==> src/rtl/uart_peak_frame_rx_pkg.sv <==
// Shared constants and state encodings for the spectrum-peak UART receive path.
package uart_peak_frame_rx_pkg;

    localparam logic [7:0] FRAME_HDR        = 8'hA5;
    localparam logic [5:0] PAD_MASK         = 6'h3F;
    localparam int         DEF_CLKS_PER_BIT = 234;   // 27 MHz / 115200, truncated

    typedef enum logic [2:0] {
        B_IDLE,
        B_START,
        B_DATA,
        B_STOP,
        B_BREAK
    } byte_state_t;

    typedef enum logic [1:0] {
        P_HUNT,
        P_HDR,
        P_HI
    } parse_state_t;

endpackage

==> src/rtl/uart_peak_frame_rx_byte.sv <==
// 8N1 byte receiver: 2-FF input synchroniser, mid-bit sampling, start-glitch reject, break handling.
module uart_rx_byte
    import uart_peak_frame_rx_pkg::*;
#(
    parameter int CLKS_PER_BIT = DEF_CLKS_PER_BIT
) (
    input  logic       clk_27M,
    input  logic       rst,
    input  logic       rx,
    output logic [7:0] byte_data,
    output logic       byte_valid,
    output logic       byte_err
);
    localparam int            TW      = (CLKS_PER_BIT > 1) ? $clog2(CLKS_PER_BIT) : 1;
    localparam logic [TW-1:0] HALF_M1 = TW'(CLKS_PER_BIT / 2 - 1);
    localparam logic [TW-1:0] FULL_M1 = TW'(CLKS_PER_BIT - 1);

    logic [1:0]    r_sync;
    logic [TW-1:0] r_tmr;
    logic [2:0]    r_bit;
    logic [7:0]    r_shift;
    byte_state_t   r_state, w_next;
    logic          w_rx, w_half, w_full;

    assign w_rx      = r_sync[1];
    assign w_half    = (r_tmr == HALF_M1);
    assign w_full    = (r_tmr == FULL_M1);
    assign byte_data = r_shift;

    always_ff @(posedge clk_27M) begin
        if (rst) begin
            r_sync  <= 2'b11;
            r_state <= B_IDLE;
        end else begin
            r_sync  <= {r_sync[0], rx};
            r_state <= w_next;
        end
    end

    always_comb begin
        w_next     = r_state;
        byte_valid = 1'b0;
        byte_err   = 1'b0;
        case (r_state)
            B_IDLE:  if (!w_rx) w_next = B_START;
            B_START: if (w_half) w_next = w_rx ? B_IDLE : B_DATA;
            B_DATA:  if (w_full && r_bit == 3'd7) w_next = B_STOP;
            B_STOP: begin
                if (w_full) begin
                    if (w_rx) begin
                        byte_valid = 1'b1;
                        w_next     = B_IDLE;
                    end else begin
                        byte_err = 1'b1;
                        w_next   = B_BREAK;
                    end
                end
            end
            B_BREAK: if (w_rx) w_next = B_IDLE;
            default: w_next = B_IDLE;
        endcase
    end

    // Timer restarts on every state change and at each data-bit boundary.
    always_ff @(posedge clk_27M) begin
        if (rst) begin
            r_tmr   <= '0;
            r_bit   <= '0;
            r_shift <= '0;
        end else begin
            if (w_next != r_state || r_state == B_IDLE || r_state == B_BREAK ||
                (r_state == B_DATA && w_full))
                r_tmr <= '0;
            else
                r_tmr <= r_tmr + 1'b1;

            if (r_state == B_START)
                r_bit <= '0;
            else if (r_state == B_DATA && w_full)
                r_bit <= r_bit + 1'b1;

            if (r_state == B_DATA && w_full)
                r_shift <= {w_rx, r_shift[7:1]};
        end
    end

endmodule

==> src/rtl/uart_peak_frame_rx.sv <==
// Peak-frame receiver: parses {A5, idx[9:2], {idx[1:0],6'b0}} from the UART byte stream.
module uart_peak_frame_rx
    import uart_peak_frame_rx_pkg::*;
#(
    parameter int CLKS_PER_BIT = DEF_CLKS_PER_BIT,
    parameter int TIMEOUT_CLKS = 4 * 10 * CLKS_PER_BIT
) (
    input  logic        clk_27M,
    input  logic        rst,
    input  logic        uart_rx,
    output logic [9:0]  peak_index,
    output logic        index_valid,
    output logic        frame_err,
    output logic [15:0] frame_cnt
);
    localparam int             TOW    = $clog2(TIMEOUT_CLKS + 1);
    localparam logic [TOW-1:0] TMO_M1 = TOW'(TIMEOUT_CLKS - 1);

    logic [7:0]     w_byte;
    logic           w_bvalid, w_berr;
    parse_state_t   r_state, w_next;
    logic [7:0]     r_hi;
    logic [TOW-1:0] r_tmo;
    logic           w_good, w_bad, w_tmo;

    uart_rx_byte #(.CLKS_PER_BIT(CLKS_PER_BIT)) u_byte (
        .clk_27M    (clk_27M),
        .rst        (rst),
        .rx         (uart_rx),
        .byte_data  (w_byte),
        .byte_valid (w_bvalid),
        .byte_err   (w_berr)
    );

    // A byte arriving on the expiry cycle takes priority over the timeout.
    assign w_tmo = (r_state != P_HUNT) && (r_tmo == TMO_M1) && !w_bvalid && !w_berr;

    always_comb begin
        w_next = r_state;
        w_good = 1'b0;
        w_bad  = 1'b0;
        case (r_state)
            P_HUNT: if (w_bvalid && w_byte == FRAME_HDR) w_next = P_HDR;
            P_HDR: begin
                if (w_bvalid) begin
                    w_next = P_HI;
                end else if (w_berr || w_tmo) begin
                    w_bad  = 1'b1;
                    w_next = P_HUNT;
                end
            end
            P_HI: begin
                if (w_bvalid) begin
                    w_next = P_HUNT;
                    if ((w_byte[5:0] & PAD_MASK) == 6'd0) w_good = 1'b1;
                    else                                  w_bad  = 1'b1;
                end else if (w_berr || w_tmo) begin
                    w_bad  = 1'b1;
                    w_next = P_HUNT;
                end
            end
            default: w_next = P_HUNT;
        endcase
    end

    always_ff @(posedge clk_27M) begin
        if (rst) begin
            r_state     <= P_HUNT;
            r_hi        <= '0;
            r_tmo       <= '0;
            peak_index  <= '0;
            index_valid <= 1'b0;
            frame_err   <= 1'b0;
            frame_cnt   <= '0;
        end else begin
            r_state     <= w_next;
            index_valid <= w_good;
            frame_err   <= w_bad;
            if (r_state == P_HDR && w_bvalid)
                r_hi <= w_byte;
            if (r_state == P_HUNT || w_bvalid || w_tmo)
                r_tmo <= '0;
            else
                r_tmo <= r_tmo + 1'b1;
            if (w_good) begin
                peak_index <= {r_hi, w_byte[7:6]};
                frame_cnt  <= frame_cnt + 16'd1;
            end
        end
    end

endmodule

==> config.mk <==
export PLATFORM = asap7
export DESIGN_NAME = uart_peak_frame_rx
export DESIGN_NICKNAME = d
export VERILOG_FILES = /design/src/rtl/uart_peak_frame_rx_pkg.sv /design/src/rtl/uart_peak_frame_rx_byte.sv /design/src/rtl/uart_peak_frame_rx.sv
export SDC_FILE = /design/constraint.sdc
export NUM_CORES = 1
export LEC_CHECK = 0
export BUFFER_PORTS_ARGS = -buffer_cell BUFx2_ASAP7_75t_R
export CORE_ASPECT_RATIO = 0.8
export CORE_MARGIN = 1
export CORE_UTILIZATION = 64
export CORNER = BC
export DETAILED_ROUTE_END_ITERATION = 12
export GPL_ROUTABILITY_DRIVEN = 0
export PLACE_DENSITY = 0.89
export SLEW_MARGIN = 0
export SYNTH_ARGS = -nofsm -noshare
export SYNTH_HDL_FRONTEND = slang
export SYNTH_HIERARCHICAL = 1
export SYNTH_MINIMUM_KEEP_SIZE = 0
export SYNTH_SLANG_ARGS = --single-unit
==> constraint.sdc <==
# times in ps, capacitances in fF
create_clock -name clk_27M -period 595 [get_ports clk_27M]
set_input_delay 119 -clock clk_27M [delete_from_list [all_inputs] [get_ports clk_27M]]
set_output_delay 119 -clock clk_27M [all_outputs]
set_load 1 [all_outputs]
# Word-level counts from Yosys, hierarchy flattened
# Cells that the tools add are included.
word_totals:
  in_bits: 3
  output_inout_bits: 28
  wordCells: 78
  n_memories: 0
  romBits: 0
  latchBits: 0
  ff_bits: 76
  mem_bits_rw: 0
classes:
  n_reduce_logical: 22
  n_shift: 0
  n_mul: 0
  eq_ne: 13
  add_sub_neg: 4
  muxes: 27
  div_mod_pow: 0
  bitwise: 0
  magnitude_cmp: 0
op_table:
  columns: ["op", "n"]
  rows:
  - ["$mux 3", 6]
  - ["$add 16x1->16 const B", 1]
  - ["$eq 8x8->1 const B", 2]
  - ["$pmux 3 s5", 1]
  - ["$add 14x1->14 const B", 1]
  - ["$eq 14x14->1 const B", 1]
  - ["$mux 1", 13]
  - ["$mux 2", 5]
  - ["$add 8x1->8 const B", 1]
  - ["$eq 8x7->1 const B", 1]
  - ["$logic_and 1x1->1", 7]
  - ["$eq 3x2->1 const B", 2]
  - ["$eq 3x3->1 const B", 2]
  - ["$logic_not 6->1", 1]
  - ["$logic_or 1x1->1", 6]
  - ["$pmux 2 s3", 1]
  - ["$reduce_or 2->1", 3]
  - ["$add 3x1->3 const B", 1]
  - ["$eq 3x1->1 const B", 1]
  - ["$logic_not 3->1", 1]
  - ["$ne 3x3->1", 1]
  - ["$eq 2x1->1 const B", 1]
  - ["$eq 2x2->1 const B", 1]
  - ["$logic_not 1->1", 2]
  - ["4 further kinds", 4]

# Longest topological paths before layout
# Gate-level depths: netlist of the first run.
depth:
  depth_word: 10
  depth_mapped: 12
  ltp_nobuf: 9

# Hierarchy
# Netlist of the first run, hierarchy kept.
modules_own_cells:
  columns: ["module", "seq_area_each_um2", "n_inst", "area_per_inst_um2", "cells_each"]
  rows:
  - ["uart_peak_frame_rx", 15.163, 1, 35.356, 270]
  - ["uart_rx_byte", 6.998, 1, 16.738, 128]

# Worst setup path before layout of the first run
# Ideal clock, no wire load.
synth_path:
  path_kind: "reg-to-reg"
  from: "register u_byte.r_tmr[2]"
  to: "register frame_cnt[2]"
  path_buffers: 2
  arrival_ps: 279.3
  slack_ps: 300.8
  setup_time_ps: 14.9
  synth_period_minus_slack_ps: 294.2
  t_required_ps: 580.1
  path_stages_with_launch: 11
  path_cell_list: "DFFHQNx1 AND4x2 AND4x1 AND4x1 AND2x2 BUFx4f INVx1 OR5x1 BUFx6f OR5x1 OAI21x1"
synth_between:
  elab_chain_len: 5
synth_rtl:
  columns: ["item", "line_no", "source"]
  rows:
  - ["from (decl)", "uart_peak_frame_rx_byte.sv:19", "logic [TW-1:0] r_tmr;"]
  - ["from (signal assigned)", "uart_peak_frame_rx_byte.sv:75", "r_tmr <= r_tmr + 1'b1;"]
  - ["$eq 8x8->1", "uart_peak_frame_rx_byte.sv:27", "assign w_full = (r_tmr == FULL_M1);"]
  - ["$mux 1", "uart_peak_frame_rx_byte.sv:49", "if (w_full) begin"]
  - ["$mux 1", "uart_peak_frame_rx_byte.sv:44", "case (r_state)"]
  - ["named net w_bvalid", "uart_peak_frame_rx.sv:20", "logic w_bvalid, w_berr;"]
  - ["$mux 1", "uart_peak_frame_rx.sv:53", "if (w_bvalid) begin"]
  - ["$mux 1", "uart_peak_frame_rx.sv:42", "case (r_state)"]
  - ["to (signal assigned)", "uart_peak_frame_rx.sv:87", "frame_cnt <= frame_cnt + 16'd1;"]
  - ["to (decl)", "uart_peak_frame_rx.sv:14", "output logic [15:0] frame_cnt"]
# The timed path passes the listed nets, and every way through them passes these cells.
# A chain may end at the register's enable or synchronous reset.

# Final worst setup path of the first run
layout_path:
  from: "register u_byte.r_tmr[3]"
  to: "register frame_cnt[3]"
# The elaborated chain is that of the path after synthesis.

==> impl_metrics.json, run 1 <==
{
  "status": "complete, no violations",
  "crit_start": "u_byte/r_tmr[3]",
  "dieWidth_um": 12.1,
  "wl_um": 765,
  "drtAntennaViolNets": 0,
  "p_leak_nw": 35.7,
  "yosys_register_bits": 76,
  "busiest_layer": "M2",
  "fin_crit_ps": 359,
  "routedWlPerCell_um": 1.60,
  "netlist_top_cells_count": "DFFHQNx1, INVx1, NAND2x1, OA211x2, AND3x1",
  "critPathMaxFanout": 24,
  "synthesis.nets": 401,
  "yosysSeqAreaShare": 0.425,
  "r2r_slack_ps": 236,
  "wl_m2_um": 315,
  "path_buf_inv": 2,
  "grt_overflow": 0,
  "setup_violations": 0,
  "placementRows": 29,
  "drtIter0Drc": 71,
  "io_buffers": 30,
  "insertion_delay_ps": 48,
  "report.final.hold_viol_count": 0,
  "crit_family": "simple AND/OR/NAND/NOR gates",
  "yosys.area.top_type": "DFFHQNx1",
  "clock_skew_ps": 4.48,
  "grt_max_degree": 34,
  "synthCells": 398,
  "cts_tree": "built",
  "ir_worst_vdd_mv": 2.68,
  "endpoint": "frame_cnt[3]",
  "crit_slowest_cell": "OR5x1",
  "design.core.area_um2": 78.6,
  "area_growth_pct": 7.95,
  "crit_type": "flop to flop",
  "cts_setup_buffers": 0,
  "avgSynthCellArea_um2": 0.131,
  "synth_area_leaders": "DFFHQNx1, OA211x2, NAND2x1",
  "synth.most_common_cell": "DFFHQNx1",
  "worstPathRequired_ps": 642,
  "drv_cap": 0,
  "hp-class": "flop to flop",
  "postCtsHoldBufs": 0,
  "fin_nets": 418,
  "yosys.area.top_type_share": 0.425,
  "critPathMaxStageDelay_ps": 87,
  "async_flop_share": 0,
  "use_m3": 0.156,
  "cts-root-buf": "BUFx2",
  "m4_usage": 0.0262,
  "m2_usage": 0.186,
  "clockBufferDepth": 2,
  "synth-adder-area-share": 0,
  "place_inst": 462,
  "power_density_nw_per_um2": 6280,
  "arrival_ps": 407,
  "synthXorXnorAreaFrac": 0.0280,
  "grt_pass1_wl_mm": 1.31,
  "die_area_um2": 122,
  "routed_via_density": 7.04,
  "stdcell_count": 478,
  "fmax_mhz": 2780,
  "synth-compound-area-share": 0.160,
  "ys_types": 32,
  "cts_made_buffers": 9,
  "critPathCaptureType": "flop",
  "rsz0062_at_grt": "no",
  "post-dp-hpwl_um": 545,
  "vias": 3363,
  "wl_m4_um": 64,
  "grt_pass1_vias": 3061,
  "synth-simple-area-share": 0.300,
  "rr_startpoint": "u_byte/r_tmr[3]",
  "reg2reg_depth": 9,
  "cp.depth": 9,
  "n_antenna_cell": 0,
  "critPathLaunchType": "flop",
  "crit_path_cell_trace": "INVx1 > AND4x2 > AND4x1 > AND4x1 > AND2x2 > INVx1 > OR5x1 > OR5x1 > OA211x2",
  "die_y_um": 10.1,
  "period_share": 0.604,
  "synth_comb_area_leader": "simple AND/OR/NAND/NOR gates",
  "r2r-end": "frame_cnt[3]",
  "ctsResizeCount": 0,
  "final_max_slew_viol_count": 0,
  "finalSetupTns_ps": 0,
  "layout-drive-gt1-share": 0.314,
  "syn_area_um2": 52.1,
  "ys.flop_type": "DFFHQNx1",
  "first_pass_iters": 4,
  "initial_core_util": 0.662,
  "io_pins": 31,
  "max-slew-margin-rel": 0.523,
  "worst_pin_slew_ps": 153,
  "clkTransAtPathRegs_ps": 30,
  "yosys_warnings": 33,
  "track_usage": 0.0802,
  "htreeDepth": 3,
  "dr_wl_m3_um": 369,
  "drc": 0,
  "clock-sinks": 76
}
## cell usage in the layout (no fill, tap or decap), types with 3 or more instances in the layout
| master | instances |
|---|---|
| DFFHQNx1 | 76 |
| INVx1 | 54 |
| BUFx2 | 39 |
| NAND2x1 | 34 |
| OA211x2 | 32 |
| AND3x1 | 23 |
| OR3x1 | 20 |
| OR4x1 | 17 |
| AND2x2 | 15 |
| OAI21x1 | 14 |
| OR5x1 | 10 |
| AO21x1 | 10 |
| OA21x2 | 7 |
| NOR2x1 | 7 |
| AND4x2 | 7 |
| NOR3x1 | 6 |
| AND5x1 | 6 |
| OR2x2 | 6 |
| XOR2x2 | 5 |
| AND4x1 | 5 |
| XNOR2x2 | 3 |
| OA31x2 | 3 |
| INVx2 | 3 |
| AND3x2 | 3 |
## state kept, by name, summed over array words and instances (netlist names)
signal            flops
frame_cnt            16
frame_err             1
index_valid           1
peak_index           10
r_hi                  8
r_state               2
r_tmo                14
u_byte/byte_data      8
u_byte/r_bit          3
u_byte/r_state        3
u_byte/r_sync         2
u_byte/r_tmr          8
## metrics by stage
stage | util | hold slack (ps) | power (mW) | area (µm²) | setup slack, ps
after floorplan | - | 30.4 | 0.210 | 52.1 | 301
after global placement | 0.687 | 30.7 | 0.210 | 54.0 | 249
after detailed placement | 0.687 | 31.0 | 0.211 | 54.0 | 242
after CTS | 0.715 | 32.0 | 0.354 | 56.2 | 245
after global routing | 0.715 | 33.7 | 0.360 | 56.2 | 231
final | 0.715 | 31.6 | 0.353 | 56.2 | 236
## metal layers
layer  part of all wire  vias to the layer above
M1                    -                     1421
M7                    0                        -
M4                0.084                       21
M2                 0.41                     1766
M3                 0.48                      155
M5                0.020                        0
M6                    0                        0
## how the worst min path moves through the flow
stage	start	to	slack, ps	cells past startpoint
2_1_floorplan	u_byte/r_sync[0]	u_byte/r_sync[1]	30	1
3_3_place_gp	u_byte/r_sync[0]	u_byte/r_sync[1]	31	1
3_5_place_dp	u_byte/r_sync[0]	u_byte/r_sync[1]	31	1
4_1_cts	u_byte/r_sync[0]	u_byte/r_sync[1]	32	1
5_1_grt	u_byte/r_sync[0]	u_byte/r_sync[1]	34	1
6_report	u_byte/r_sync[0]	u_byte/r_sync[1]	32	1
## cell families (layout without fill, tap and decap cells)
logic type                after synthesis  count (layout)
AOI/OAI and AO/OA                      71              71
and+or+nand+nor                       161             161
DFF                                    76              76
buffers and inverters                  81             103
xor gates and xnor gates                9               9
## final cells by class
type                    instances  area, µm²
clock buffers                  12       1.65
fillers                       377       22.4
repair buffers                 30       2.19
multi-input cells             241       25.4
flip-flops and latches         76       22.2
clock inverters                 4      0.598
well taps                      58       1.69
inverters                      57       2.54
## power by group
part,leakage [nW],switching [mW],internal [mW]
Clock,1.70,0.0757,0.0747
Combinational,21.5,0.00569,0.00359
Sequential,12.5,0.00138,0.192
Total,35.7,0.0828,0.270
(Power assumes the default switching activity.)
==> run 2, diff against run 1 <==
--- a/config.mk
+++ b/config.mk
@@ -5,14 +5,15 @@
 export SDC_FILE = /design/constraint.sdc
 export NUM_CORES = 1
 export LEC_CHECK = 0
+export ABC_AREA = 1
 export BUFFER_PORTS_ARGS = -buffer_cell BUFx2_ASAP7_75t_R
 export CORE_ASPECT_RATIO = 0.8
 export CORE_MARGIN = 1
-export CORE_UTILIZATION = 64
+export CORE_UTILIZATION = 60
 export CORNER = BC
 export DETAILED_ROUTE_END_ITERATION = 12
 export GPL_ROUTABILITY_DRIVEN = 0
-export PLACE_DENSITY = 0.89
+export PLACE_DENSITY = 0.84
 export SLEW_MARGIN = 0
 export SYNTH_ARGS = -nofsm -noshare
 export SYNTH_HDL_FRONTEND = slang
==> constraint.sdc (replaced) <==
# times in ps, capacitances in fF
create_clock -name clk_27M -period 360 [get_ports clk_27M]
set_input_delay 72 -clock clk_27M [delete_from_list [all_inputs] [get_ports clk_27M]]
set_output_delay 72 -clock clk_27M [all_outputs]
set_load 1 [all_outputs]
==> run 2 against run 1 <==
Net effect:
- final cell count is 12% higher
- largest cell class unchanged
- largest power group unchanged
- hold slack got worse by 0.35 ps
- area after synthesis up 6.0%
- sequential share of layout area shrank 2.6 points
- critical endpoint is now frame_cnt[11]
- wire length up 2.0%
- sequential power grew 64%
- critical path depth grew 1
- die area grew 11%
- register-to-register slack got worse by 150 ps
==> impl_metrics.json, run 2 <==
{
  "status": "complete, no violations",
  "n_antenna_cell": 0,
  "initial_core_util": 0.617,
  "cts_made_buffers": 9,
  "timing.hold.ws_ps": 31.2,
  "clock_skew_ps": 3.10,
  "synth_comb_area_leader": "simple AND/OR/NAND/NOR gates",
  "avgSynthCellArea_um2": 0.126,
  "clock-sinks": 76,
  "cts-root-buf": "BUFx4",
  "synth_area_leaders": "DFFHQNx1, OA21x2, INVx1",
  "top_register": "frame_cnt",
  "final_cell_mix": "INVx1, DFFHQNx1, OA21x2",
  "cp.depth": 10,
  "synthesis.nets": 441,
  "dieWidth_um": 12.7,
  "async_flop_share": 0,
  "yosys.area.top_type": "DFFHQNx1",
  "p_leak_nw": 38.5,
  "synth-simple-area-share": 0.319,
  "synth.most_common_cell": "INVx1",
  "comb_power_share": 0.028,
  "yosys_warnings": 33,
  "die_area_um2": 135,
  "clkTransAtPathRegs_ps": 19,
  "yosys_register_bits": 76,
  "rr_startpoint": "u_byte/r_tmr[5]",
  "largest_registers": "frame_cnt: 16 flops, r_tmo: 14 flops, peak_index: 10 flops",
  "first_pass_iters": 3,
  "endpoint": "frame_cnt[11]",
  "total_power_mw": 0.577,
  "fin_crit_ps": 270,
  "critPathMaxStageDelay_ps": 50,
  "netlist_top_cells_count": "INVx1, DFFHQNx1, OA21x2, NAND2x1, NOR2x1",
  "setup_ws_ps": 90.4,
  "ys.flop_type": "DFFHQNx1",
  "cts_tree": "built",
  "finalSetupTns_ps": 0,
  "grt_overflow": 0,
  "ir_worst_vdd_mv": 4.21,
  "yosysSeqAreaShare": 0.401,
  "fin_nets": 471,
  "place_ws_ps": 90.0,
  "swShare": 0.211,
  "layout_commonest_cell": "INVx1",
  "design.core.area_um2": 89.5,
  "largest_reg_flops": 16,
  "clockBufferDepth": 2,
  "crit_path_cell_trace": "NOR2x2 > NAND2x2 > NOR2x2 > AND3x1 > AND3x4 > NAND2x1 > NOR3x1 > NAND2x1 > OAI21x1 > AOI21x1",
  "postCtsHoldBufs": 0,
  "synthXorXnorAreaFrac": 0.0116,
  "routedWlPerCell_um": 1.46,
  "synth-adder-area-share": 0,
  "drtIter0Drc": 84,
  "grt_max_degree": 32,
  "post-dp-hpwl_um": 596,
  "routed_via_density": 6.37,
  "arrival_ps": 306,
  "track_usage": 0.0749,
  "crit_start": "u_byte/r_tmr[5]",
  "max-slew-margin-rel": 0.554,
  "power_density_nw_per_um2": 9570,
  "p_int_mw": 0.455,
  "worstPathRequired_ps": 397,
  "drv_cap": 0,
  "grt_pass1_wl_mm": 1.36,
  "syn_area_um2": 55.2,
  "r2r-end": "frame_cnt[11]",
  "drtAntennaViolNets": 0,
  "critPathMaxFanout": 14,
  "clock_power_share": 0.420,
  "final_max_slew_viol_count": 0,
  "placementRows": 31,
  "ctsResizeCount": 0,
  "yosys.area.top_type_share": 0.401,
  "worst_pin_slew_ps": 143,
  "final_area_um2": 60.3,
  "cts_setup_buffers": 0,
  "hp-class": "flop to flop",
  "synthCells": 438,
  "critPathCaptureType": "flop",
  "io_buffers": 30,
  "r2r_slack_ps": 90,
  "drc": 0,
  "rsz0062_at_grt": "no",
  "die_y_um": 10.6,
  "synth-compound-area-share": 0.176,
  "switching_power_mw": 0.122,
  "place_area_um2": 58.3,
  "io_pins": 31,
  "fmax_mhz": 3710,
  "crit_family": "simple AND/OR/NAND/NOR gates",
  "htreeDepth": 3,
  "reg2reg_depth": 10,
  "layout-drive-gt1-share": 0.334,
  "setup_violations": 0,
  "crit_slowest_cell": "DFFHQNx1",
  "wl_um": 780,
  "pwr-share-seq": 0.552,
  "critPathLaunchType": "flop",
  "period_share": 0.749,
  "report.final.hold_viol_count": 0,
  "insertion_delay_ps": 46,
  "grt_pass1_vias": 3217,
  "vias": 3409,
  "path_buf_inv": 0,
  "area_growth_pct": 9.16,
  "crit_type": "flop to flop",
  "ys_types": 33
}
run 2: cells by family after synthesis:
| group | after synthesis |
|---|---|
| simple gates | 167 |
| buf+inv | 100 |
| compound gates | 91 |
| flops | 76 |
| xor+xnor | 4 |
run 2: routing by layer:
layer	routed length [µm]	global-route usage	share of wire
M2	330	0.172	0.42
M3	377	0.148	0.48
M4	56	0.0236	0.072
M5	15	0.0202	0.019
M6	0	0	0
M7	0	0	0
run 2: final cells by class:
class                           count  area (µm²)
Clock inverter                      2       0.146
Fill cell                         477        29.2
Multi-Input combinational cell    262        28.0
Clock buffer                       14        1.85
Tap cell                           62        1.81
Inverter                           88        4.02
Timing Repair Buffer               31        2.27
Sequential cell                    76        22.2
run 2: metrics by stage:
stage | util | cells
after floorplan | - | 438
after global placement | 0.651 | 519
after detailed placement | 0.651 | 519
after CTS | 0.674 | 535
after global routing | 0.674 | 535
final | 0.674 | 535
run 2: power groups by stage:
stage | combinational, mW | clock (mW) | sequential, mW
6_report | 0.0163 | 0.242 | 0.319
5_1_grt | 0.0171 | 0.251 | 0.318
4_1_cts | 0.0163 | 0.244 | 0.319
3_5_place_dp | 0.0163 | 0 | 0.331
3_3_place_gp | 0.0162 | 0 | 0.331
2_1_floorplan | 0.0157 | 0 | 0.331
run 2: worst min path at each step:
stage	slack, ps	depth (start not counted)	to	startpoint
after floorplan	30	1	u_byte/r_sync[1]	u_byte/r_sync[0]
after global placement	31	1	u_byte/r_sync[1]	u_byte/r_sync[0]
after detailed placement	31	1	u_byte/r_sync[1]	u_byte/r_sync[0]
after CTS	31	1	u_byte/r_sync[1]	u_byte/r_sync[0]
after global routing	32	1	u_byte/r_sync[1]	u_byte/r_sync[0]
final	31	1	u_byte/r_sync[1]	u_byte/r_sync[0]
==> run 3, diff against run 2 <==
--- a/config.mk
+++ b/config.mk
@@ -5,15 +5,15 @@
 export SDC_FILE = /design/constraint.sdc
 export NUM_CORES = 1
 export LEC_CHECK = 0
-export ABC_AREA = 1
+export ABC_AREA = 0
 export BUFFER_PORTS_ARGS = -buffer_cell BUFx2_ASAP7_75t_R
 export CORE_ASPECT_RATIO = 0.8
 export CORE_MARGIN = 1
-export CORE_UTILIZATION = 60
+export CORE_UTILIZATION = 54
 export CORNER = BC
 export DETAILED_ROUTE_END_ITERATION = 12
 export GPL_ROUTABILITY_DRIVEN = 0
-export PLACE_DENSITY = 0.84
+export PLACE_DENSITY = 0.81
 export SLEW_MARGIN = 0
 export SYNTH_ARGS = -nofsm -noshare
 export SYNTH_HDL_FRONTEND = slang
==> constraint.sdc (replaced) <==
# times in ps, capacitances in fF
create_clock -name clk_27M -period 220 [get_ports clk_27M]
set_input_delay 44 -clock clk_27M [delete_from_list [all_inputs] [get_ports clk_27M]]
set_output_delay 44 -clock clk_27M [all_outputs]
set_load 1 [all_outputs]
==> run 3 against run 2 <==
Net effect:
- die area up 4.0%
- fmax decreased by 1.6%
- flip-flop and latch count did not move
- highest routed layer unchanged
- design area up 4.3%
- power rose by 69%
- global-route usage up 0.79 points
- the run now ends with setup timing unresolved
- largest cell class unchanged
- largest power group unchanged
==> impl_metrics.json, run 3 (synthesis results as in run 1) <==
{
  "fin_nets": 477,
  "drtAntennaViolNets": 0,
  "n_antenna_cell": 0,
  "max-slew-margin-rel": 0.830,
  "grt_pass1_wl_mm": 1.51,
  "clockBufferDepth": 2,
  "track_usage": 0.0827,
  "pwr-share-seq": 0.533,
  "placementRows": 32,
  "path_buf_inv": 3,
  "vias": 3758,
  "clock_power_share": 0.433,
  "ir_worst_vdd_mv": 7.98,
  "io_pins": 31,
  "switching_power_mw": 0.228,
  "design.core.area_um2": 94.2,
  "fill_cells": 463,
  "crit_top_cell": "AND4x1",
  "largest_reg_flops": 16,
  "final_area_um2": 62.9,
  "crit_path_cell_trace": "INVx1 > AND4x2 > AND4x1 > AND4x1 > AND2x4 > INVx4 > OR5x2 > OR5x1 > BUFx3 > AOI211x1",
  "place_area_um2": 58.0,
  "arrival_ps": 311,
  "total_power_mw": 0.977,
  "hp-class": "input port to flop",
  "io_buffers": 30,
  "place_ws_ps": -59.7,
  "worstPathRequired_ps": 257,
  "critPathCaptureType": "flop",
  "p_leak_nw": 44.9,
  "multi_input_area_um2": 26.1,
  "clock_skew_ps": 3.07,
  "drtIter0Drc": 81,
  "finalSetupTns_ps": -1806,
  "power_density_nw_per_um2": 15500,
  "setup_violations": 52,
  "final_cell_mix": "DFFHQNx1, INVx1, BUFx3",
  "period_share": 1.24,
  "p_int_mw": 0.749,
  "post-dp-hpwl_um": 634,
  "seq_area_um2": 22.2,
  "report.final.hold_viol_count": 0,
  "final_max_slew_viol_count": 0,
  "critPathMaxFanout": 7,
  "cts-root-buf": "BUFx4",
  "cts_made_buffers": 9,
  "swShare": 0.234,
  "largest_registers": "frame_cnt: 16 flops, r_tmo: 14 flops, peak_index: 10 flops",
  "critPathMaxStageDelay_ps": 48,
  "clkTransAtPathRegs_ps": 19,
  "postCtsHoldBufs": 0,
  "dieWidth_um": 13.0,
  "grt_overflow": 0,
  "grt_max_degree": 33,
  "cts_tree": "built",
  "crit_family": "simple AND/OR/NAND/NOR gates",
  "fin_crit_ps": 274,
  "top_register": "frame_cnt",
  "rsz0062_at_grt": "yes",
  "die_area_um2": 140,
  "first_pass_iters": 4,
  "clock-sinks": 76,
  "fmax_mhz": 3650,
  "grt_pass1_vias": 3421,
  "routed_via_density": 6.92,
  "drc": 0,
  "drv_cap": 0,
  "violations": "setup timing",
  "crit_slowest_cell": "OR5x2",
  "insertion_delay_ps": 48,
  "status": "complete, but fails checks",
  "crit_type": "flop to flop",
  "wl_um": 916,
  "critPathLaunchType": "flop",
  "routedWlPerCell_um": 1.69,
  "htreeDepth": 3,
  "layout_commonest_cell": "DFFHQNx1",
  "setup_ws_ps": -53.9,
  "initial_core_util": 0.553,
  "die_y_um": 10.8,
  "comb_power_share": 0.034,
  "layout-drive-gt1-share": 0.415,
  "area_growth_pct": 20.7,
  "worst_pin_slew_ps": 54.3
}
-- run 3: area by class of cell --
type,count,area share
repair buffers,88,0.124
flip-flops and latches,76,0.353
well taps,64,0.0297
clock inverters,4,0.0102
clock buffers,12,0.0271
multi-input cells,242,0.415
inverters,57,0.0410
-- run 3: final timing paths --
check                                       from                to  slack [ps]  cells past startpoint
worst max-delay path             u_byte/r_tmr[7]      frame_cnt[4]         -54                     10
worst min-delay path                     uart_rx  u_byte/r_sync[0]           8                      2
worst max register to register   u_byte/r_tmr[7]      frame_cnt[4]         -54                     10
worst min register to register  u_byte/r_sync[0]  u_byte/r_sync[1]          30                      1
-- run 3: worst reg2reg max path, delay by kind of cell (launching register included) --
family	cells	stage delay (ps)
and+or+nand+nor	6	181
DFF	1	41
buffers and inverters	3	32
AOI/OAI and AO/OA	1	10
-- run 3: power groups by stage --
stage          logic [mW]  clock network (mW)  registers (mW)
2_1_floorplan      0.0261                   0           0.543
3_3_place_gp       0.0325                   0           0.542
3_5_place_dp       0.0332                   0           0.542
4_1_cts            0.0333               0.425           0.521
5_1_grt            0.0349               0.441           0.521
6_report           0.0333               0.423           0.521
-- run 3: what timing repair did --
action,4_1_cts,5_1_grt
setup buffers,8,8
gates resized for setup,10,10
cloned,2,1
pin swaps,25,12
endpoints found under the setup margin,48,52
-- run 3: metal layers --
layer / up-vias / wire length, µm / GRT usage
M1: 1541 / - / -
M2: 2008 / 369 / 0.187
M3: 184 / 440 / 0.163
M4: 25 / 82 / 0.0311
M5: 0 / 24 / 0.0226
M6: 0 / 0 / 0
M7: - / 0 / 0
-- run 3: per-stage QoR --
step	utilization	cells	hold WS [ps]
5_1_grt	0.667	543	4.64
2_1_floorplan	-	398	30.4
3_5_place_dp	0.616	510	31.9
6_report	0.667	543	8.07
4_1_cts	0.657	536	6.70
3_3_place_gp	0.616	510	30.6
